The PDK used here is ASAP7 with modified .lib files: the timing, capacitance and power values were changed, while the .lef, .gds and wire RC files are unchanged. All results below are for the modified .lib, and differ from what the original PDK gives.

### src/rtl/uart_hex_key_rx_pkg.sv
// Shared constants, receiver state type and the ASCII hex decoder
// for the hex-key UART receive path.
package uart_hex_key_rx_pkg;

  localparam int DEF_BAUD_DIV    = 104;  // 12 MHz / 115200
  localparam int DEF_NUM_NIBBLES = 64;
  localparam int KEY_W           = 4 * DEF_NUM_NIBBLES;

  localparam logic [7:0] CHAR_LF = 8'h0A;
  localparam logic [7:0] CHAR_CR = 8'h0D;
  localparam logic [7:0] CHAR_0  = 8'h30;
  localparam logic [7:0] CHAR_A  = 8'h41;
  localparam logic [7:0] CHAR_a  = 8'h61;

  typedef enum logic [1:0] {
    RX_IDLE,
    RX_START,
    RX_DATA,
    RX_STOP
  } rx_state_e;

  // Returns {is_hex, nibble}; nibble is 0 when the character is not a hex digit.
  function automatic logic [4:0] hex_to_nibble(input logic [7:0] ch);
    logic [7:0] diff;
    logic [4:0] result;
    result = 5'b0;
    diff   = 8'h00;
    if (ch >= CHAR_0 && ch <= CHAR_0 + 8'd9) begin
      diff   = ch - CHAR_0;
      result = {1'b1, diff[3:0]};
    end else if (ch >= CHAR_A && ch <= CHAR_A + 8'd5) begin
      diff   = ch - CHAR_A + 8'd10;
      result = {1'b1, diff[3:0]};
    end else if (ch >= CHAR_a && ch <= CHAR_a + 8'd5) begin
      diff   = ch - CHAR_a + 8'd10;
      result = {1'b1, diff[3:0]};
    end
    return result;
  endfunction

endpackage

### src/rtl/uart_hex_key_rx_if.sv
// Key hand-off bundle: parsed value with valid/ready handshake.
interface uart_hex_key_rx_if
  import uart_hex_key_rx_pkg::*;
#(
  parameter int NUM_NIBBLES = DEF_NUM_NIBBLES
);

  logic [4*NUM_NIBBLES-1:0] key_out;
  logic                     key_valid;
  logic                     key_ready;

  // Producer side (the receiver)
  modport master (
    output key_out,
    output key_valid,
    input  key_ready
  );

  // Consumer side (ECC control logic)
  modport slave (
    input  key_out,
    input  key_valid,
    output key_ready
  );

endinterface

### src/rtl/uart_rx_byte.sv
// 8N1 byte receiver: 2-flop synchronizer followed by a start/data/stop
// sampling FSM. Sample points fall mid-bit because the start search and
// all later samples read the same synchronized signal.
module uart_rx_byte
  import uart_hex_key_rx_pkg::*;
#(
  parameter int BAUD_DIV = DEF_BAUD_DIV
) (
  input  logic       clk,
  input  logic       rst_n,
  input  logic       uart_rx,
  output logic [7:0] byte_data,
  output logic       byte_strobe,
  output logic       frame_err
);

  localparam int CNT_W = $clog2(BAUD_DIV);
  localparam logic [CNT_W-1:0] HALF_LAST = CNT_W'(BAUD_DIV / 2 - 1);
  localparam logic [CNT_W-1:0] BIT_LAST  = CNT_W'(BAUD_DIV - 1);

  logic [1:0]       sync_q;
  logic             rx_s;
  rx_state_e        state_q;
  logic [CNT_W-1:0] baud_cnt_q;
  logic [2:0]       bit_idx_q;
  logic [7:0]       shift_q;
  logic             byte_strobe_q;
  logic             frame_err_q;

  assign rx_s        = sync_q[1];
  assign byte_data   = shift_q;
  assign byte_strobe = byte_strobe_q;
  assign frame_err   = frame_err_q;

  // Bring the asynchronous pin into the clock domain; idle-high reset value.
  always_ff @(posedge clk or negedge rst_n) begin
    if (!rst_n) sync_q <= 2'b11;
    else        sync_q <= {sync_q[0], uart_rx};
  end

  // Bit-timing FSM with registered one-cycle strobe and error outputs.
  always_ff @(posedge clk or negedge rst_n) begin
    if (!rst_n) begin
      state_q       <= RX_IDLE;
      baud_cnt_q    <= '0;
      bit_idx_q     <= 3'd0;
      shift_q       <= 8'h00;
      byte_strobe_q <= 1'b0;
      frame_err_q   <= 1'b0;
    end else begin
      byte_strobe_q <= 1'b0;
      frame_err_q   <= 1'b0;
      case (state_q)
        RX_IDLE: begin
          baud_cnt_q <= '0;
          if (!rx_s) state_q <= RX_START;
        end
        RX_START: begin
          if (baud_cnt_q == HALF_LAST) begin
            baud_cnt_q <= '0;
            bit_idx_q  <= 3'd0;
            // A start bit that has vanished by mid-bit is treated as noise.
            state_q    <= rx_s ? RX_IDLE : RX_DATA;
          end else begin
            baud_cnt_q <= baud_cnt_q + 1'b1;
          end
        end
        RX_DATA: begin
          if (baud_cnt_q == BIT_LAST) begin
            baud_cnt_q <= '0;
            shift_q    <= {rx_s, shift_q[7:1]};
            if (bit_idx_q == 3'd7) state_q <= RX_STOP;
            else                   bit_idx_q <= bit_idx_q + 1'b1;
          end else begin
            baud_cnt_q <= baud_cnt_q + 1'b1;
          end
        end
        RX_STOP: begin
          if (baud_cnt_q == BIT_LAST) begin
            baud_cnt_q <= '0;
            state_q    <= RX_IDLE;
            if (rx_s) byte_strobe_q <= 1'b1;
            else      frame_err_q   <= 1'b1;
          end else begin
            baud_cnt_q <= baud_cnt_q + 1'b1;
          end
        end
        default: state_q <= RX_IDLE;
      endcase
    end
  end

endmodule

### src/rtl/uart_hex_key_rx.sv
// Receives a line of hex digits over UART, assembles the key value and
// hands it to the consumer with a valid/ready handshake.
module uart_hex_key_rx
  import uart_hex_key_rx_pkg::*;
#(
  parameter int BAUD_DIV    = DEF_BAUD_DIV,
  parameter int NUM_NIBBLES = DEF_NUM_NIBBLES
) (
  input  logic              clk,
  input  logic              rst_n,
  input  logic              uart_rx,
  uart_hex_key_rx_if.master key_if,
  output logic              line_err,
  output logic              frame_err
);

  localparam int W     = 4 * NUM_NIBBLES;
  localparam int CNT_W = $clog2(NUM_NIBBLES + 2);
  localparam logic [CNT_W-1:0] CNT_FULL = CNT_W'(NUM_NIBBLES);
  localparam logic [CNT_W-1:0] CNT_OVER = CNT_W'(NUM_NIBBLES + 1);

  logic [7:0]       byte_data;
  logic             byte_strobe;
  logic             rx_frame_err;
  logic [4:0]       hex_dec;
  logic             accept;
  logic             line_good;

  logic [W-1:0]     acc_q;
  logic [CNT_W-1:0] cnt_q;
  logic             bad_q;
  logic [W-1:0]     key_out_q;
  logic             key_valid_q;
  logic             line_err_q;

  uart_rx_byte #(
    .BAUD_DIV (BAUD_DIV)
  ) u_rx (
    .clk         (clk),
    .rst_n       (rst_n),
    .uart_rx     (uart_rx),
    .byte_data   (byte_data),
    .byte_strobe (byte_strobe),
    .frame_err   (rx_frame_err)
  );

  assign hex_dec          = hex_to_nibble(byte_data);
  assign accept           = key_valid_q && key_if.key_ready;
  assign line_good        = (cnt_q == CNT_FULL) && !bad_q;
  assign key_if.key_out   = key_out_q;
  assign key_if.key_valid = key_valid_q;
  assign line_err         = line_err_q;
  assign frame_err        = rx_frame_err;

  // Line parser and output handshake; an accept in the same cycle as a
  // good line end frees the slot so the new line loads without overrun.
  always_ff @(posedge clk or negedge rst_n) begin
    if (!rst_n) begin
      acc_q       <= '0;
      cnt_q       <= '0;
      bad_q       <= 1'b0;
      key_out_q   <= '0;
      key_valid_q <= 1'b0;
      line_err_q  <= 1'b0;
    end else begin
      line_err_q <= 1'b0;
      if (accept) key_valid_q <= 1'b0;

      if (byte_strobe) begin
        if (hex_dec[4]) begin
          acc_q <= {acc_q[W-5:0], hex_dec[3:0]};
          if (cnt_q == CNT_FULL) bad_q <= 1'b1;
          if (cnt_q != CNT_OVER) cnt_q <= cnt_q + 1'b1;
        end else if (byte_data == CHAR_LF) begin
          cnt_q <= '0;
          bad_q <= 1'b0;
          if (line_good) begin
            if (!key_valid_q || accept) begin
              key_out_q   <= acc_q;
              key_valid_q <= 1'b1;
            end else begin
              line_err_q <= 1'b1;
            end
          end else if (cnt_q != '0 || bad_q) begin
            // Anything but an empty clean line is reported.
            line_err_q <= 1'b1;
          end
        end else if (byte_data != CHAR_CR) begin
          bad_q <= 1'b1;
        end
      end

      // A lost byte poisons the rest of the current line.
      if (rx_frame_err) bad_q <= 1'b1;
    end
  end

endmodule

### src/flat_wrapper.sv
// flat-port wrapper written by rule: the top's interface ports become plain ports
module uart_hex_key_rx_flat import uart_hex_key_rx_pkg::*;
#(
  parameter int BAUD_DIV    = DEF_BAUD_DIV,
  parameter int NUM_NIBBLES = DEF_NUM_NIBBLES
)
  (clk, rst_n, uart_rx, line_err, frame_err, key_if_key_out, key_if_key_valid, key_if_key_ready);
  uart_hex_key_rx_if #(.NUM_NIBBLES(NUM_NIBBLES)) key_if_i ();
  input  logic clk;
  input  logic rst_n;
  input  logic uart_rx;
  output logic line_err;
  output logic frame_err;
  output wire logic [$bits(key_if_i.key_out)-1:0] key_if_key_out;
  output wire logic [$bits(key_if_i.key_valid)-1:0] key_if_key_valid;
  input wire logic [$bits(key_if_i.key_ready)-1:0] key_if_key_ready;
  assign key_if_key_out = key_if_i.key_out;
  assign key_if_key_valid = key_if_i.key_valid;
  assign key_if_i.key_ready = key_if_key_ready;
  uart_hex_key_rx #(.BAUD_DIV(BAUD_DIV), .NUM_NIBBLES(NUM_NIBBLES)) u_core (.clk(clk), .rst_n(rst_n), .uart_rx(uart_rx), .key_if(key_if_i), .line_err(line_err), .frame_err(frame_err));
endmodule
### config.mk
export PLATFORM = asap7
export DESIGN_NAME = uart_hex_key_rx_flat
export DESIGN_NICKNAME = d
export VERILOG_FILES = /design/src/rtl/uart_hex_key_rx_pkg.sv /design/src/rtl/uart_hex_key_rx_if.sv /design/src/rtl/uart_rx_byte.sv /design/src/rtl/uart_hex_key_rx.sv /design/src/flat_wrapper.sv
export SDC_FILE = /design/constraint.sdc
export NUM_CORES = 1
export LEC_CHECK = 0
export ABC_AREA = 1
export BUFFER_PORTS_ARGS = -buffer_cell BUFx4_ASAP7_75t_R
export CAP_MARGIN = 0
export CORE_MARGIN = 1
export CORE_UTILIZATION = 47
export CORNER = WC
export DETAILED_ROUTE_END_ITERATION = 10
export GPL_ROUTABILITY_DRIVEN = 0
export HOLD_SLACK_MARGIN = 6.0
export PLACE_DENSITY = 0.7
export SKIP_CTS_REPAIR_TIMING = 1
export SYNTH_ARGS = -nofsm -noshare
export SYNTH_HDL_FRONTEND = slang
export SYNTH_SLANG_ARGS = --single-unit
export WC_NLDM_LIB_FILES = /design/modified/asap7sc7p5t_AO_RVT_SS_nldm_211120.lib /design/modified/asap7sc7p5t_INVBUF_RVT_SS_nldm_220122.lib /design/modified/asap7sc7p5t_OA_RVT_SS_nldm_211120.lib /design/modified/asap7sc7p5t_SIMPLE_RVT_SS_nldm_211120.lib /design/modified/asap7sc7p5t_SEQ_RVT_SS_nldm_220123.lib
### constraint.sdc
# times in ps, capacitances in fF
create_clock -name clk -period 272 [get_ports clk]
set_input_delay 27.2 -clock clk [delete_from_list [all_inputs] [get_ports clk]]
set_output_delay 27.2 -clock clk [all_outputs]
set_load 0.5 [all_outputs]
### asap7_excerpts/config.mk
# Excerpt of asap7/config.mk
# The design's config.mk overrides what is set with ?=.
export DONT_USE_CELLS          = *x1p*_ASAP7* *xp*_ASAP7*
export DONT_USE_CELLS          += SDF* ICG*
export IO_PLACER_H             ?= M4
export IO_PLACER_V             ?= M5
export MIN_ROUTING_LAYER       ?= M2
export MIN_CLK_ROUTING_LAYER   ?= M4
export MAX_ROUTING_LAYER       ?= M7
### asap7_excerpts/tech.lef
# Excerpt of asap7/lef/asap7_tech_1x_201209.lef
LAYER M2
  TYPE ROUTING ;
  DIRECTION HORIZONTAL ;
  WIDTH 0.018 ;
  PITCH 0.045 0.036 ;
END M2
LAYER M3
  TYPE ROUTING ;
  DIRECTION VERTICAL ;
  PITCH 0.036 ;
  WIDTH 0.018 ;
END M3
LAYER M4
  TYPE ROUTING ;
  DIRECTION HORIZONTAL ;
  PITCH 0.048 ;
  WIDTH 0.024 ;
END M4
LAYER M5
  TYPE ROUTING ;
  DIRECTION VERTICAL ;
  PITCH 0.048 ;
  WIDTH 0.024 ;
END M5
LAYER M6
  TYPE ROUTING ;
  DIRECTION HORIZONTAL ;
  PITCH 0.064 ;
  WIDTH 0.032 ;
END M6
LAYER M7
  TYPE ROUTING ;
  DIRECTION VERTICAL ;
  PITCH 0.064 ;
  WIDTH 0.032 ;
  TYPE ROUTING ;
  DIRECTION VERTICAL ;
END M7
# Excerpt of asap7/lef/asap7sc7p5t_28_R_1x_220121a.lef
SITE asap7sc7p5t
  CLASS CORE ;
  SIZE 0.054 BY 0.270 ;
END asap7sc7p5t
### asap7_excerpts/setRC.tcl
# Excerpt of asap7/setRC.tcl
# Resistance in kohm and capacitance in fF, per um of wire. Final timing uses extracted values instead.
set_layer_rc -layer M2 -resistance 4.62311E-02 -capacitance 1.84542E-01
set_layer_rc -layer M3 -resistance 3.63251E-02 -capacitance 1.53955E-01
set_layer_rc -layer M4 -resistance 2.03083E-02 -capacitance 1.89434E-01
set_layer_rc -layer M5 -resistance 1.93005E-02 -capacitance 1.71593E-01
set_layer_rc -layer M6 -resistance 1.18619E-02 -capacitance 1.76146E-01
set_layer_rc -layer M7 -resistance 1.25311E-02 -capacitance 1.47030E-01
set_wire_rc -signal -resistance 3.23151E-02 -capacitance 1.73323E-01
set_wire_rc -clock -resistance 5.13971E-02 -capacitance 1.44549E-01
### asap7_excerpts/modified/cells.lib
/* modified .lib (not the original values) */
/* Excerpt of the modified library that the flow read. It holds, for a selection of cell families,
   the type with the most total area after synthesis of run 1. Some cells of the worst setup path
   after synthesis of run 1 are included. Delay tables are given for some arcs of that path, cut to
   the rows and columns near its slews and loads. Of an arc's conditions, only those that set its
   delay on the path are kept. The other tables are samples, cut to their first index points. All
   files have the units and conditions of the first. Everything else is left out. */
/* /design/modified/asap7sc7p5t_AO_RVT_SS_nldm_211120.lib (modified) */
library (asap7sc7p5t_AO_RVT_SS_nldm_211120) {
  delay_model : table_lookup;
  capacitive_load_unit (1,ff);
  leakage_power_unit : "1pW";
  time_unit : "1ps";
  voltage_unit : "1V";
  nom_voltage : 0.63;
  lu_table_template (delay_template_7x7_x1) {
    variable_1 : input_net_transition;
    variable_2 : total_output_net_capacitance;
  }
  cell (AO21x1_ASAP7_75t_R) {
    area : 0.08748;
    leakage_power () {
      value : 3350.7;
    }
    pin (Y) {
      direction : output;
      function : "(A1 * A2) + (B)";
    }
    pin (A1) {
      direction : input;
      capacitance : 0.421895;
    }
    pin (A2) {
      direction : input;
      capacitance : 0.433167;
    }
    pin (B) {
      direction : input;
      capacitance : 0.433896;
    }
  }
  cell (AOI21x1_ASAP7_75t_R) {
    area : 0.11664;
    pin (Y) {
      direction : output;
      function : "(!A1 * !B) + (!A2 * !B)";
      timing () {
        related_pin : "A2";
        timing_sense : negative_unate;
        timing_type : combinational;
        cell_fall (delay_template_7x7_x1) {
          index_1 ("20, 40");
          index_2 ("0.72, 1.44");
          values ( \
            "12.354, 15.1475", \
            "15.6572, 18.9344" \
          );
        }
      }
    }
    pin (A1) {
      direction : input;
      capacitance : 0.844149;
    }
    pin (A2) {
      direction : input;
      capacitance : 0.725989;
    }
    pin (B) {
      direction : input;
      capacitance : 0.874407;
    }
  }
}
/* /design/modified/asap7sc7p5t_INVBUF_RVT_SS_nldm_220122.lib (modified) */
library (asap7sc7p5t_INVBUF_RVT_SS_nldm_211120) {
  lu_table_template (delay_template_7x7_x1) {
    variable_1 : input_net_transition;
    variable_2 : total_output_net_capacitance;
  }
  cell (BUFx12f_ASAP7_75t_R) {
    area : 0.26244;
    leakage_power () {
      value : 22630.8;
    }
    pin (Y) {
      direction : output;
      function : "A";
      timing () {
        related_pin : "A";
        timing_sense : positive_unate;
        timing_type : combinational;
        cell_fall (delay_template_7x7_x1) {
          index_1 ("5, 10, 20, 40");
          index_2 ("5.76, 11.52");
          values ( \
            "19.9011, 22.8337", \
            "21.4188, 24.334", \
            "24.4098, 27.3337", \
            "30.1604, 33.1514" \
          );
        }
      }
    }
    pin (A) {
      direction : input;
      capacitance : 1.82766;
    }
  }
  cell (INVx1_ASAP7_75t_R) {
    area : 0.04374;
    leakage_power () {
      value : 947.592;
    }
    pin (Y) {
      direction : output;
      function : "!A";
      timing () {
        related_pin : "A";
        timing_sense : negative_unate;
        timing_type : combinational;
        cell_rise (delay_template_7x7_x1) {
          index_1 ("5, 10, 20");
          index_2 ("0.72, 1.44");
          values ( \
            "6.2597, 9.21268", \
            "7.37447, 10.3478", \
            "9.5823, 12.6181" \
          );
        }
      }
    }
    pin (A) {
      direction : input;
      capacitance : 0.463013;
    }
  }
}
/* /design/modified/asap7sc7p5t_OA_RVT_SS_nldm_211120.lib (modified) */
library (asap7sc7p5t_OA_RVT_SS_nldm_211120) {
  lu_table_template (delay_template_7x7_x1) {
    variable_1 : input_net_transition;
    variable_2 : total_output_net_capacitance;
  }
  power_lut_template (power_template_7x7_x1) {
    variable_1 : input_transition_time;
    variable_2 : total_output_net_capacitance;
  }
  cell (OA21x2_ASAP7_75t_R) {
    area : 0.10206;
    pin (Y) {
      direction : output;
      function : "(A1 * B) + (A2 * B)";
      timing () {
        related_pin : "B";
        timing_sense : positive_unate;
        timing_type : combinational;
        when : "(A1 * !A2)";
        cell_rise (delay_template_7x7_x1) {
          index_1 ("20, 40");
          index_2 ("1.44, 2.88");
          values ( \
            "22.1999, 25.85", \
            "25.3181, 28.9661" \
          );
        }
      }
    }
    pin (A1) {
      direction : input;
      capacitance : 0.466835;
    }
    pin (A2) {
      direction : input;
      capacitance : 0.494061;
    }
    pin (B) {
      direction : input;
      capacitance : 0.483763;
    }
  }
  cell (OAI21x1_ASAP7_75t_R) {
    area : 0.11664;
    leakage_power () {
      value : 4066.62;
    }
    pin (Y) {
      direction : output;
      function : "(!A1 * !A2) + (!B)";
      internal_power () {
        related_pin : "B";
        when : "(!A1 * A2)";
        rise_power (power_template_7x7_x1) {
          index_1 ("5, 10, 20");
          index_2 ("0.72, 1.44, 2.88");
          values ( \
            "0.218663, 0.221399, 0.2238", \
            "0.214776, 0.217506, 0.221377", \
            "0.209535, 0.213212, 0.215792" \
          );
        }
      }
    }
    pin (A1) {
      direction : input;
      capacitance : 0.935698;
    }
    pin (A2) {
      direction : input;
      capacitance : 0.795674;
    }
    pin (B) {
      direction : input;
      capacitance : 1.06248;
    }
  }
}
/* /design/modified/asap7sc7p5t_SIMPLE_RVT_SS_nldm_211120.lib (modified) */
library (asap7sc7p5t_SIMPLE_RVT_SS_nldm_211120) {
  lu_table_template (delay_template_7x7_x1) {
    variable_1 : input_net_transition;
    variable_2 : total_output_net_capacitance;
  }
  power_lut_template (power_template_7x7_x1) {
    variable_1 : input_transition_time;
    variable_2 : total_output_net_capacitance;
  }
  cell (AND3x1_ASAP7_75t_R) {
    area : 0.08748;
    leakage_power () {
      value : 1568.11;
    }
    pin (Y) {
      direction : output;
      function : "(A * B * C)";
      timing () {
        related_pin : "A";
        timing_sense : positive_unate;
        timing_type : combinational;
        cell_rise (delay_template_7x7_x1) {
          index_1 ("5, 10, 20");
          index_2 ("0.72, 1.44");
          values ( \
            "25.2431, 29.8352", \
            "26.196, 30.761", \
            "28.3801, 32.9586" \
          );
        }
      }
    }
    pin (A) {
      direction : input;
      capacitance : 0.570615;
    }
    pin (B) {
      direction : input;
      capacitance : 0.531578;
    }
    pin (C) {
      direction : input;
      capacitance : 0.530757;
    }
  }
  cell (NAND2x1_ASAP7_75t_R) {
    area : 0.08748;
    leakage_power () {
      value : 1478.86;
    }
    pin (Y) {
      direction : output;
      function : "(!A) + (!B)";
      timing () {
        related_pin : "B";
        timing_sense : negative_unate;
        timing_type : combinational;
        cell_rise (delay_template_7x7_x1) {
          index_1 ("10, 20");
          index_2 ("0.72, 1.44, 2.88");
          values ( \
            "12.2858, 16.6437, 24.9594", \
            "15.4422, 19.6413, 28.0429" \
          );
        }
      }
      internal_power () {
        related_pin : "B";
        rise_power (power_template_7x7_x1) {
          index_1 ("5, 10, 20");
          index_2 ("0.72, 1.44");
          values ( \
            "0.148641, 0.15329", \
            "0.142536, 0.148357", \
            "0.137796, 0.140936" \
          );
        }
      }
    }
    pin (A) {
      direction : input;
      capacitance : 0.795413;
    }
    pin (B) {
      direction : input;
      capacitance : 0.795022;
    }
  }
  cell (NOR2x1_ASAP7_75t_R) {
    area : 0.08748;
    leakage_power () {
      value : 1487.78;
    }
    pin (Y) {
      direction : output;
      function : "(!A * !B)";
      timing () {
        related_pin : "A";
        timing_sense : negative_unate;
        timing_type : combinational;
        cell_fall (delay_template_7x7_x1) {
          index_1 ("20, 40");
          index_2 ("1.44, 2.88, 5.76");
          values ( \
            "16.2609, 21.7552, 32.612", \
            "21.8256, 27.6894, 38.3958" \
          );
        }
      }
    }
    pin (A) {
      direction : input;
      capacitance : 1.05303;
    }
    pin (B) {
      direction : input;
      capacitance : 1.07033;
    }
  }
  cell (OR3x1_ASAP7_75t_R) {
    area : 0.08748;
    leakage_power () {
      value : 2295.32;
    }
    pin (Y) {
      direction : output;
      function : "(A) + (B) + (C)";
      timing () {
        related_pin : "A";
        timing_sense : positive_unate;
        timing_type : combinational;
        cell_rise (delay_template_7x7_x1) {
          index_1 ("5, 10, 20");
          index_2 ("0.72, 1.44");
          values ( \
            "10.7804, 13.5115", \
            "11.7578, 14.5023", \
            "13.7068, 16.4367" \
          );
        }
      }
    }
    pin (A) {
      direction : input;
      capacitance : 0.46131;
    }
    pin (B) {
      direction : input;
      capacitance : 0.429159;
    }
    pin (C) {
      direction : input;
      capacitance : 0.429596;
    }
  }
  cell (TIEHIx1_ASAP7_75t_R) {
    area : 0.04374;
    leakage_power () {
      value : 2.03134;
    }
    pin (H) {
      direction : output;
      function : "1";
    }
  }
  cell (XOR2x2_ASAP7_75t_R) {
    area : 0.16038;
    leakage_power () {
      value : 5628.52;
    }
    pin (Y) {
      direction : output;
      function : "(A * !B) + (!A * B)";
      timing () {
        related_pin : "A";
        timing_sense : positive_unate;
        timing_type : combinational;
        when : "!B";
        cell_rise (delay_template_7x7_x1) {
          index_1 ("5, 10, 20");
          index_2 ("1.44, 2.88, 5.76");
          values ( \
            "20.4099, 24.1823, 30.6822", \
            "21.3098, 25.0742, 31.5695", \
            "22.8601, 26.6244, 33.1092" \
          );
        }
      }
    }
    pin (A) {
      direction : input;
      capacitance : 0.660859;
    }
    pin (B) {
      direction : input;
      capacitance : 0.702902;
    }
  }
}
/* /design/modified/asap7sc7p5t_SEQ_RVT_SS_nldm_220123.lib (modified) */
library (asap7sc7p5t_SEQ_RVT_SS_nldm_220123) {
  lu_table_template (delay_template_7x7) {
    variable_1 : input_net_transition;
    variable_2 : total_output_net_capacitance;
  }
  power_lut_template (passive_power_template_7x1) {
    variable_1 : input_transition_time;
  }
  cell (DFFASRHQNx1_ASAP7_75t_R) {
    area : 0.37908;
    leakage_power () {
      value : 7568.3;
    }
    pin (QN) {
      direction : output;
      function : "IQN";
      timing () {
        related_pin : "CLK";
        timing_sense : non_unate;
        timing_type : rising_edge;
        cell_fall (delay_template_7x7) {
          index_1 ("5, 10");
          index_2 ("2.88, 5.76");
          values ( \
            "64.4143, 77.1553", \
            "65.565, 78.2973" \
          );
        }
      }
    }
    pin (CLK) {
      direction : input;
      capacitance : 0.377564;
      internal_power () {
        when : "(!D * !RESETN * !SETN * !QN)";
        rise_power (passive_power_template_7x1) {
          index_1 ("5, 10");
          values ( \
            "0.309911, 0.307616" \
          );
        }
      }
    }
    pin (D) {
      direction : input;
      capacitance : 0.459196;
    }
    pin (RESETN) {
      direction : input;
      capacitance : 0.612502;
    }
    pin (SETN) {
      direction : input;
      capacitance : 0.892977;
    }
    ff (IQN,IQNN) {
      clear : "!SETN";
      clocked_on : "CLK";
      next_state : "!D";
      preset : "!RESETN";
    }
  }
}
# results with the modified .lib
The excerpt's cells in the synthesized netlist of run 1

Instances and area:

| library cell                  | count | area (um^2) |
|---|---|---|
| DFFASRHQNx1                   | 546   | 206.978 |
| OAI21x1                       | 686   | 80.015 |
| NAND2x1                       | 286   | 25.019 |
| INVx1                         | 432   | 18.896 |
| OA21x2                        | 130   | 13.268 |
| BUFx12f                       | 36    | 9.448 |
| OR3x1                         | 18    | 1.575 |
| AO21x1                        | 10    | 0.875 |
| XOR2x2                        | 5     | 0.802 |
| NOR2x1                        | 8     | 0.700 |
| AOI21x1                       | 5     | 0.583 |
| AND3x1                        | 3     | 0.262 |
| TIEHIx1                       | 1     | 0.044 |
| types not in the excerpt (16) | 139   | 14.828 |
| all cells                     | 2,305 | 373.292 |

Worst setup path after synthesis of run 1, arc by arc

OpenSTA, ideal clock, no wires.

Kind: reg-to-reg
Launch clock arrival: 0.0 ps

Arc by arc:

| library cell | pins      | transitions  | input slew (ps) | fanout | load (fF) | cell delay (ps) | output arrival (ps) |
|---|---|---|---|---|---|---|---|
| DFFASRHQNx1  | CLK -> QN | rise -> fall | 0.0             | 4      | 3.23      | 64.8            | 64.8 |
| NAND2x1      | A -> Y    | fall -> rise | 39.3            | 1      | 1.02      | 25.6            | 90.4 |
| NOR2x1       | A -> Y    | rise -> fall | 27.4            | 3      | 2.47      | 22.4            | 112.8 |
| NAND2x2      | A -> Y    | fall -> rise | 26.5            | 3      | 1.98      | 21.3            | 134.1 |
| AOI21x1      | A2 -> Y   | rise -> fall | 24.1            | 1      | 0.94      | 13.9            | 148.1 |
| BUFx6f       | A -> Y    | fall -> fall | 20.2            | 9      | 7.89      | 28.9            | 176.9 |
| BUFx12f      | A -> Y    | fall -> fall | 17.2            | 10     | 8.95      | 25.2            | 202.1 |
| BUFx6f       | A -> Y    | fall -> fall | 13.1            | 10     | 7.95      | 26.8            | 228.9 |
| NAND2x1      | B -> Y    | fall -> rise | 17.3            | 1      | 0.48      | 13.2            | 242.1 |
| OA21x2       | B -> Y    | rise -> rise | 20.7            | 1      | 0.46      | 19.8            | 261.9 |

Arrival: 261.9 ps
Required time: 251.9 ps
Path slack: -10.0 ps

# results with the modified .lib
==> metrics.txt, run 1 <==
# TYPE chip_impl_metric gauge
chip_impl_info{name="run_status",value="complete, but fails checks"} 1
chip_impl_info{name="failed_checks",value="setup timing"} 1
chip_impl_info{name="critPathLaunchType",value="flip-flop"} 1
chip_impl_metric{name="routed_wirelength",unit="mm"} 7.16
chip_impl_metric{name="detail_route.drc_violations",unit=""} 0
chip_impl_metric{name="grt_pass1_vias",unit=""} 21200
chip_impl_metric{name="clock_latency",unit="ps"} 102
chip_impl_metric{name="final_min_period_over_clock_period",unit=""} 1.18
chip_impl_metric{name="grt.total_usage",unit=""} 0.0940
chip_impl_metric{name="hold-worst-slack",unit="ps"} 18.4
chip_impl_metric{name="proportion_of_synthesized_chip_area_in_sequential_cells",unit=""} 0.554
chip_impl_metric{name="finish.net_count",unit=""} 3186
chip_impl_metric{name="drt_first_pass_iters",unit=""} 4
chip_impl_metric{name="arrival",unit="ps"} 396
chip_impl_metric{name="setup_violations",unit=""} 514
chip_impl_metric{name="detailedPlacementHpwl",unit="mm"} 5.24
chip_impl_info{name="cp_common_cell",value="BUFx12f_ASAP7_75t_R"} 1
chip_impl_info{name="path_cells",value="BUFx3, INVx3, NAND2x1, OR2x2, OR3x1, OR3x2, BUFx12f, BUFx12f, OAI21x1"} 1
chip_impl_metric{name="clock_tree.buffer_depth",unit=""} 3
chip_impl_metric{name="fp.dieW",unit="µm"} 30.2
chip_impl_metric{name="period_needed",unit="ps"} 321
chip_impl_metric{name="total_via_count_after_detailed_routing",unit=""} 23200
chip_impl_metric{name="drv_slew",unit=""} 0
chip_impl_metric{name="route.detailed.wl_per_inst",unit="µm"} 2.06
chip_impl_info{name="unrepaired_setup_endpoints_after_global_routing",value="yes"} 1
chip_impl_info{name="most-common-layout-cells",value="OAI21x1_ASAP7_75t_R (686), DFFASRHQNx1_ASAP7_75t_R (546), TIEHIx1_ASAP7_75t_R (546)"} 1
chip_impl_metric{name="slowest_delay",unit="ps"} 60
chip_impl_metric{name="portBuffers",unit=""} 262
chip_impl_metric{name="n_antenna_cell",unit=""} 0
chip_impl_metric{name="fp-row-count",unit=""} 104
chip_impl_metric{name="synth-seq-cells",unit=""} 546
chip_impl_metric{name="comb_power_share",unit=""} 0.079
chip_impl_metric{name="relative_slew_slack",unit=""} 0.421
chip_impl_metric{name="die-area",unit="µm²"} 911
chip_impl_metric{name="htree_levels",unit=""} 2
chip_impl_metric{name="achievable-frequency",unit="MHz"} 3110
chip_impl_metric{name="synthToLayoutAreaGrowth",unit="%"} 19.7
chip_impl_metric{name="chipHeight",unit="µm"} 30.2
chip_impl_info{name="hold_path.class",value="input port to flip-flop"} 1
chip_impl_metric{name="dpl-instance-area",unit="µm²"} 428
chip_impl_metric{name="critical_path.max_fanout",unit=""} 21
chip_impl_metric{name="power.static_leakage",unit="nW"} 9210
chip_impl_metric{name="p_sw_frac",unit=""} 0.192
chip_impl_metric{name="drv.max_cap_violation_count",unit=""} 0
chip_impl_metric{name="timing.reg2reg.setup_slack",unit="ps"} -49
chip_impl_metric{name="fill_cells",unit=""} 3870
chip_impl_metric{name="final.setup.tns",unit="ps"} -17401
chip_impl_metric{name="final.setup.worst_slack",unit="ps"} -49.2
chip_impl_metric{name="synthesis.area_per_instance",unit="µm²"} 0.162
chip_impl_info{name="clockRootBuffer",value="BUFx8_ASAP7_75t_R"} 1
chip_impl_info{name="worst_setup_path_end_kind",value="flip-flop"} 1
chip_impl_info{name="commonest_non_fill_non_tap_cell_in_the_layout",value="OAI21x1_ASAP7_75t_R"} 1
chip_impl_metric{name="hold_violations",unit=""} 0
chip_impl_metric{name="drt_first_iter_violations",unit=""} 456
chip_impl_metric{name="power.sequential.fraction",unit=""} 0.479
chip_impl_metric{name="postSynthCellCount",unit=""} 2305
chip_impl_info{name="cp_slowest_cell",value="DFFASRHQNx1_ASAP7_75t_R"} 1
chip_impl_metric{name="cts_buffer_count",unit=""} 35
chip_impl_metric{name="viasPerCell",unit=""} 6.70
chip_impl_metric{name="fin_area",unit="µm²"} 447
chip_impl_metric{name="io-pin-count",unit=""} 263
chip_impl_metric{name="power.density_cell_area",unit="nW/µm²"} 8760
chip_impl_metric{name="worst_margin_slew",unit="ps"} 185
chip_impl_metric{name="grt_start_max_net_pins",unit=""} 91
chip_impl_metric{name="clock_sink_count",unit=""} 546
chip_impl_metric{name="core_area",unit="µm²"} 790
chip_impl_metric{name="overflow",unit=""} 0
chip_impl_metric{name="worst_slack_after_detailed_placement",unit="ps"} -37.7
chip_impl_metric{name="clk_pin_slew",unit="ps"} 18
chip_impl_metric{name="skew",unit="ps"} 9.83
chip_impl_metric{name="netlist_area",unit="µm²"} 373
chip_impl_info{name="tritoncts_clock_tree",value="done"} 1
chip_impl_metric{name="drive_gt1_frac",unit=""} 0.203
chip_impl_metric{name="yosys.cell_types.count",unit=""} 29
chip_impl_metric{name="switchingPower",unit="W"} 0.000750
chip_impl_metric{name="clock_power_share",unit=""} 0.441
chip_impl_metric{name="final_antenna_net_count",unit=""} 0
chip_impl_info{name="cp_top_family",value="buffers and inverters"} 1
chip_impl_metric{name="floorplan.initialDensity",unit=""} 0.473
chip_impl_metric{name="worst_ep_required_time",unit="ps"} 347
chip_impl_metric{name="critical_path_buf_inv_count",unit=""} 4
chip_impl_metric{name="ir_worst_vdd",unit="mV"} 5.80
chip_impl_info{name="timing.setup.critical_path_class",value="flip-flop to flip-flop"} 1
chip_impl_metric{name="number_of_warnings_printed_during_yosys_synthesis",unit=""} 1
chip_impl_metric{name="cell_internal_power_dissipation",unit="W"} 0.00315
chip_impl_metric{name="first_pass_grt_wire_length",unit="mm"} 11.2
[cells in the mapped netlist (all sizes together)]
| cell | instances | area (µm²) |
|---|---|---|
| OA211 | 1 | 0.117 |
| BUF | 149 | 21.4 |
| AOI21 | 5 | 0.583 |
| NAND2 | 287 | 25.2 |
| AND3 | 3 | 0.262 |
| AND2 | 1 | 0.0875 |
| AND4 | 2 | 0.204 |
| OR3 | 18 | 1.57 |
| TIEHI | 1 | 0.0437 |
| OR4 | 5 | 0.510 |
| NAND3 | 4 | 0.642 |
| DFFASRHQN | 546 | 207 |
| AO21 | 10 | 0.875 |
| INV | 434 | 19.0 |
| NOR2 | 8 | 0.700 |
| OA21 | 130 | 13.3 |
| OAI22 | 1 | 0.146 |
| OR2 | 8 | 0.700 |
| AOI211 | 1 | 0.175 |
| XOR2 | 5 | 0.802 |
| OAI21 | 686 | 80.0 |
[final cells by class]
| class | count | area, µm² | area share |
|---|---|---|---|
| Clock buffer | 50 | 13.0 | 0.0292 |
| Clock inverter | 9 | 0.744 | 0.00166 |
| Inverter | 434 | 19.0 | 0.0426 |
| Multi-Input combinational cell | 1175 | 126 | 0.282 |
| Sequential cell | 546 | 207 | 0.463 |
| Tap cell | 261 | 7.61 | 0.0170 |
| Tie cell | 546 | 23.9 | 0.0534 |
| Timing Repair Buffer | 444 | 49.7 | 0.111 |
[registers in the layout, indices dropped and copies added (netlist names)]
| name | count |
|---|---|
| u_core.acc_q | 256 |
| u_core.key_if.key_out | 256 |
| u_core.u_rx.byte_data | 8 |
| u_core.cnt_q | 7 |
| u_core.u_rx.baud_cnt_q | 7 |
| u_core.u_rx.bit_idx_q | 3 |
| u_core.u_rx.state_q | 2 |
| u_core.u_rx.sync_q | 2 |
| u_core.bad_q | 1 |
| u_core.key_if.key_valid | 1 |
| u_core.line_err | 1 |
| u_core.u_rx.byte_strobe | 1 |
| u_core.u_rx.frame_err | 1 |
[worst paths after layout]
check,startpoint,end,cells past startpoint
worst min-delay path,key_if_key_ready,u_core.key_if.key_valid,6
max in group asynchronous,rst_n,u_core.acc_q[50],5
worst max register to register,u_core.u_rx.byte_data[1],u_core.key_if.key_out[76],9
worst max-delay path,u_core.u_rx.byte_data[1],u_core.key_if.key_out[76],9
worst min register to register,u_core.u_rx.sync_q[0],u_core.u_rx.sync_q[1],1
min in group asynchronous,rst_n,u_core.key_if.key_out[209],5
[layer usage]
metal | share of wire | up-vias | wire, µm | track usage
M2 | 0.37 | 13300 | 2610 | 0.225
M5 | 0.027 | 0 | 195 | 0.0170
M3 | 0.52 | 1257 | 3740 | 0.199
M6 | 0 | 0 | 0 | 0
M7 | 0 | - | 0 | 0
M4 | 0.085 | 227 | 611 | 0.0193
M1 | - | 8435 | - | -
[logic make-up (layout without fill, tap and decap cells)]
logic type / after synthesis / after routing / synth area share
buf+inv: 583 / 937 / 0.108
xor+xnor: 5 / 5 / 0.00215
simple gates: 336 / 336 / 0.0800
compound gates: 834 / 834 / 0.255
other cells: 1 / 546 / 0.000117
flops: 546 / 546 / 0.554
[worst reg2reg max path: stages, from the launching register on]
cell and delay [ps]:
DFFASRHQNx1_ASAP7_75t_R 60, BUFx3_ASAP7_75t_R 34, INVx3_ASAP7_75t_R 8, NAND2x1_ASAP7_75t_R 11, OR2x2_ASAP7_75t_R 21, OR3x1_ASAP7_75t_R 28, OR3x2_ASAP7_75t_R 39, BUFx12f_ASAP7_75t_R 28
BUFx12f_ASAP7_75t_R 42, OAI21x1_ASAP7_75t_R 24
[power groups by stage]
stage          Clock [W]  Combinational (W)  Sequential, W
6_report         0.00173           0.000310        0.00188
3_3_place_gp           0           0.000303        0.00191
4_1_cts          0.00174           0.000307        0.00188
5_1_grt          0.00180           0.000332        0.00188
3_5_place_dp           0           0.000306        0.00191
2_1_floorplan          0           0.000134        0.00191
[per-stage QoR]
step	util	total power, W	instances
5_1_grt	0.566	0.00400	3465
3_5_place_dp	0.542	0.00221	3383
4_1_cts	0.560	0.00392	3442
3_3_place_gp	0.542	0.00221	3383
6_report	0.566	0.00391	3465
2_1_floorplan	-	0.00204	2850
Note: power is estimated with default switching activity, not from simulation.
==> run 2: changes to the inputs <==
--- a/config.mk
+++ b/config.mk
@@ -11,6 +11,7 @@
 export CORE_MARGIN = 1
 export CORE_UTILIZATION = 47
 export CORNER = WC
+export CTS_BUF_LIST = BUFx4_ASAP7_75t_R BUFx8_ASAP7_75t_R
 export DETAILED_ROUTE_END_ITERATION = 10
 export GPL_ROUTABILITY_DRIVEN = 0
 export HOLD_SLACK_MARGIN = 6.0
# results with the modified .lib
==> metrics.txt, run 2 (synthesized netlist as in run 1, its figures left out) <==
# TYPE chip_impl_metric gauge
chip_impl_metric{name="comb_power_share",unit=""} 0.073
chip_impl_metric{name="switchingPower",unit="W"} 0.000767
chip_impl_metric{name="drt_first_pass_iters",unit=""} 4
chip_impl_info{name="clockRootBuffer",value="BUFx8_ASAP7_75t_R"} 1
chip_impl_info{name="hold_path.class",value="input port to flip-flop"} 1
chip_impl_metric{name="critical_path.max_fanout",unit=""} 29
chip_impl_metric{name="arrival",unit="ps"} 396
chip_impl_metric{name="detailedPlacementHpwl",unit="mm"} 5.24
chip_impl_metric{name="first_pass_grt_wire_length",unit="mm"} 11.4
chip_impl_metric{name="fp-row-count",unit=""} 104
chip_impl_metric{name="gr-usage-m3",unit=""} 0.201
chip_impl_metric{name="fin_area",unit="µm²"} 452
chip_impl_metric{name="grt_start_max_net_pins",unit=""} 91
chip_impl_metric{name="period_needed",unit="ps"} 316
chip_impl_info{name="run_status",value="complete, but fails checks"} 1
chip_impl_info{name="tritoncts_clock_tree",value="done"} 1
chip_impl_metric{name="n_antenna_cell",unit=""} 0
chip_impl_info{name="most-common-layout-cells",value="OAI21x1_ASAP7_75t_R (686), DFFASRHQNx1_ASAP7_75t_R (546), TIEHIx1_ASAP7_75t_R (546)"} 1
chip_impl_metric{name="viasPerCell",unit=""} 6.63
chip_impl_metric{name="total_via_count_after_detailed_routing",unit=""} 23400
chip_impl_info{name="worst_setup_path_end_kind",value="flip-flop"} 1
chip_impl_metric{name="m4_usage",unit=""} 0.0223
chip_impl_metric{name="fill_cells",unit=""} 3878
chip_impl_metric{name="worst_margin_slew",unit="ps"} 181
chip_impl_metric{name="grt_pass1_vias",unit=""} 21600
chip_impl_metric{name="drive_gt1_frac",unit=""} 0.218
chip_impl_metric{name="chipHeight",unit="µm"} 30.2
chip_impl_metric{name="synthToLayoutAreaGrowth",unit="%"} 21.0
chip_impl_metric{name="finish.net_count",unit=""} 3222
chip_impl_metric{name="io-pin-count",unit=""} 263
chip_impl_metric{name="worst_ep_required_time",unit="ps"} 351
chip_impl_metric{name="skew",unit="ps"} 7.27
chip_impl_info{name="timing.setup.critical_path_class",value="flip-flop to flip-flop"} 1
chip_impl_metric{name="setup_violations",unit=""} 513
chip_impl_metric{name="core_area",unit="µm²"} 790
chip_impl_metric{name="hold_violations",unit=""} 0
chip_impl_metric{name="final_antenna_net_count",unit=""} 0
chip_impl_metric{name="overflow",unit=""} 0
chip_impl_metric{name="final_min_period_over_clock_period",unit=""} 1.16
chip_impl_metric{name="drv.max_cap_violation_count",unit=""} 0
chip_impl_metric{name="cell_internal_power_dissipation",unit="W"} 0.00347
chip_impl_metric{name="drt_first_iter_violations",unit=""} 482
chip_impl_metric{name="clock_latency",unit="ps"} 101
chip_impl_metric{name="power.density_cell_area",unit="nW/µm²"} 9410
chip_impl_metric{name="power.sequential.fraction",unit=""} 0.442
chip_impl_info{name="unrepaired_setup_endpoints_after_global_routing",value="yes"} 1
chip_impl_metric{name="dpl-instance-area",unit="µm²"} 428
chip_impl_metric{name="drv_slew",unit=""} 0
chip_impl_info{name="critPathLaunchType",value="flip-flop"} 1
chip_impl_metric{name="fp.dieW",unit="µm"} 30.2
chip_impl_metric{name="p_sw_frac",unit=""} 0.181
chip_impl_metric{name="portBuffers",unit=""} 262
chip_impl_metric{name="route.detailed.wl_per_inst",unit="µm"} 2.05
chip_impl_metric{name="gr-usage-m2",unit=""} 0.223
chip_impl_metric{name="detail_route.drc_violations",unit=""} 0
chip_impl_info{name="failed_checks",value="setup timing"} 1
chip_impl_metric{name="grt.total_usage",unit=""} 0.0955
chip_impl_metric{name="ir_worst_vdd",unit="mV"} 4.10
chip_impl_metric{name="floorplan.initialDensity",unit=""} 0.473
chip_impl_metric{name="clock_sink_count",unit=""} 546
chip_impl_info{name="grt_most_used_layer",value="M2"} 1
chip_impl_metric{name="clock_tree.buffer_depth",unit=""} 3
chip_impl_metric{name="clock_power_share",unit=""} 0.486
chip_impl_metric{name="die-area",unit="µm²"} 911
chip_impl_metric{name="cts_buffer_count",unit=""} 74
chip_impl_metric{name="clk_pin_slew",unit="ps"} 17
chip_impl_info{name="commonest_non_fill_non_tap_cell_in_the_layout",value="OAI21x1_ASAP7_75t_R"} 1
chip_impl_metric{name="relative_slew_slack",unit=""} 0.435
chip_impl_metric{name="achievable-frequency",unit="MHz"} 3160
chip_impl_metric{name="final.setup.worst_slack",unit="ps"} -44.2
chip_impl_metric{name="routed_wirelength",unit="mm"} 7.24
chip_impl_metric{name="final.setup.tns",unit="ps"} -15506
chip_impl_metric{name="htree_levels",unit=""} 3
chip_impl_metric{name="power.static_leakage",unit="nW"} 9300
run 2: cell types whose count changed in the layout (fill, tap and decap cells not counted), sizes merged:
cell / before / now
INV: 443 / 446
BUF: 494 / 553
run 2: final cells by class:
type                    count  area, µm²  share of cell area
flip-flops and latches    546        207               0.458
multi-input cells        1175        126               0.279
repair buffers            441       49.1               0.109
tie cells                 546       23.9              0.0529
inverters                 434       19.0              0.0421
clock buffers             112       18.1              0.0402
well taps                 261       7.61              0.0169
clock inverters            12      0.977             0.00216
run 2: power by group through the flow:
| stage | sequential, W | combinational [W] | clock, W |
|---|---|---|---|
| floorplan | 0.00191 | 0.000134 | 0 |
| global placement | 0.00191 | 0.000303 | 0 |
| detailed placement | 0.00191 | 0.000306 | 0 |
| CTS | 0.00188 | 0.000307 | 0.00208 |
| global route | 0.00188 | 0.000332 | 0.00215 |
| finish | 0.00188 | 0.000310 | 0.00206 |
run 2: critical path, cell delays in order (launching register included):
cell,delay [ps]
DFFASRHQNx1_ASAP7_75t_R,59
BUFx3_ASAP7_75t_R,28
OAI21x1_ASAP7_75t_R,14
OAI21x1_ASAP7_75t_R,15
NAND2x2_ASAP7_75t_R,18
AOI21x1_ASAP7_75t_R,18
BUFx10_ASAP7_75t_R,39
BUFx12f_ASAP7_75t_R,40
NAND2x1_ASAP7_75t_R,19
OA21x2_ASAP7_75t_R,20
run 2: final timing paths:
kind,start,end,slack (ps),cells after the start
min in group asynchronous,rst_n,u_core.key_if.key_out[211],35,5
worst min register to register,u_core.u_rx.sync_q[0],u_core.u_rx.sync_q[1],39,1
max in group asynchronous,rst_n,u_core.key_if.key_out[50],160,5
worst min-delay path,key_if_key_ready,u_core.key_if.key_valid,20,6
worst max-delay path,u_core.u_rx.byte_data[1],u_core.acc_q[127],-44,9
worst max register to register,u_core.u_rx.byte_data[1],u_core.acc_q[127],-44,9
run 2: metrics by stage:
stage | hold WS, ps | power (W) | cells | setup WS, ps | util
after floorplan | 0.638 | 0.00204 | 2850 | -8.86 | -
after global placement | 38.6 | 0.00221 | 3383 | -31.0 | 0.542
after detailed placement | 38.6 | 0.00221 | 3383 | -37.7 | 0.542
after CTS | -65.8 | 0.00426 | 3507 | -41.7 | 0.566
after global routing | 12.4 | 0.00436 | 3527 | -52.0 | 0.572
final | 19.8 | 0.00425 | 3527 | -44.2 | 0.572
run 2: layer usage:
metal  up-vias  routed length, µm  share of wire
M5           0                223          0.031
M1        8533                  -              -
M3        1240               3750           0.52
M4         266                663          0.092
M2       13400               2600           0.36
M7           -                  0              0
M6           0                  0              0
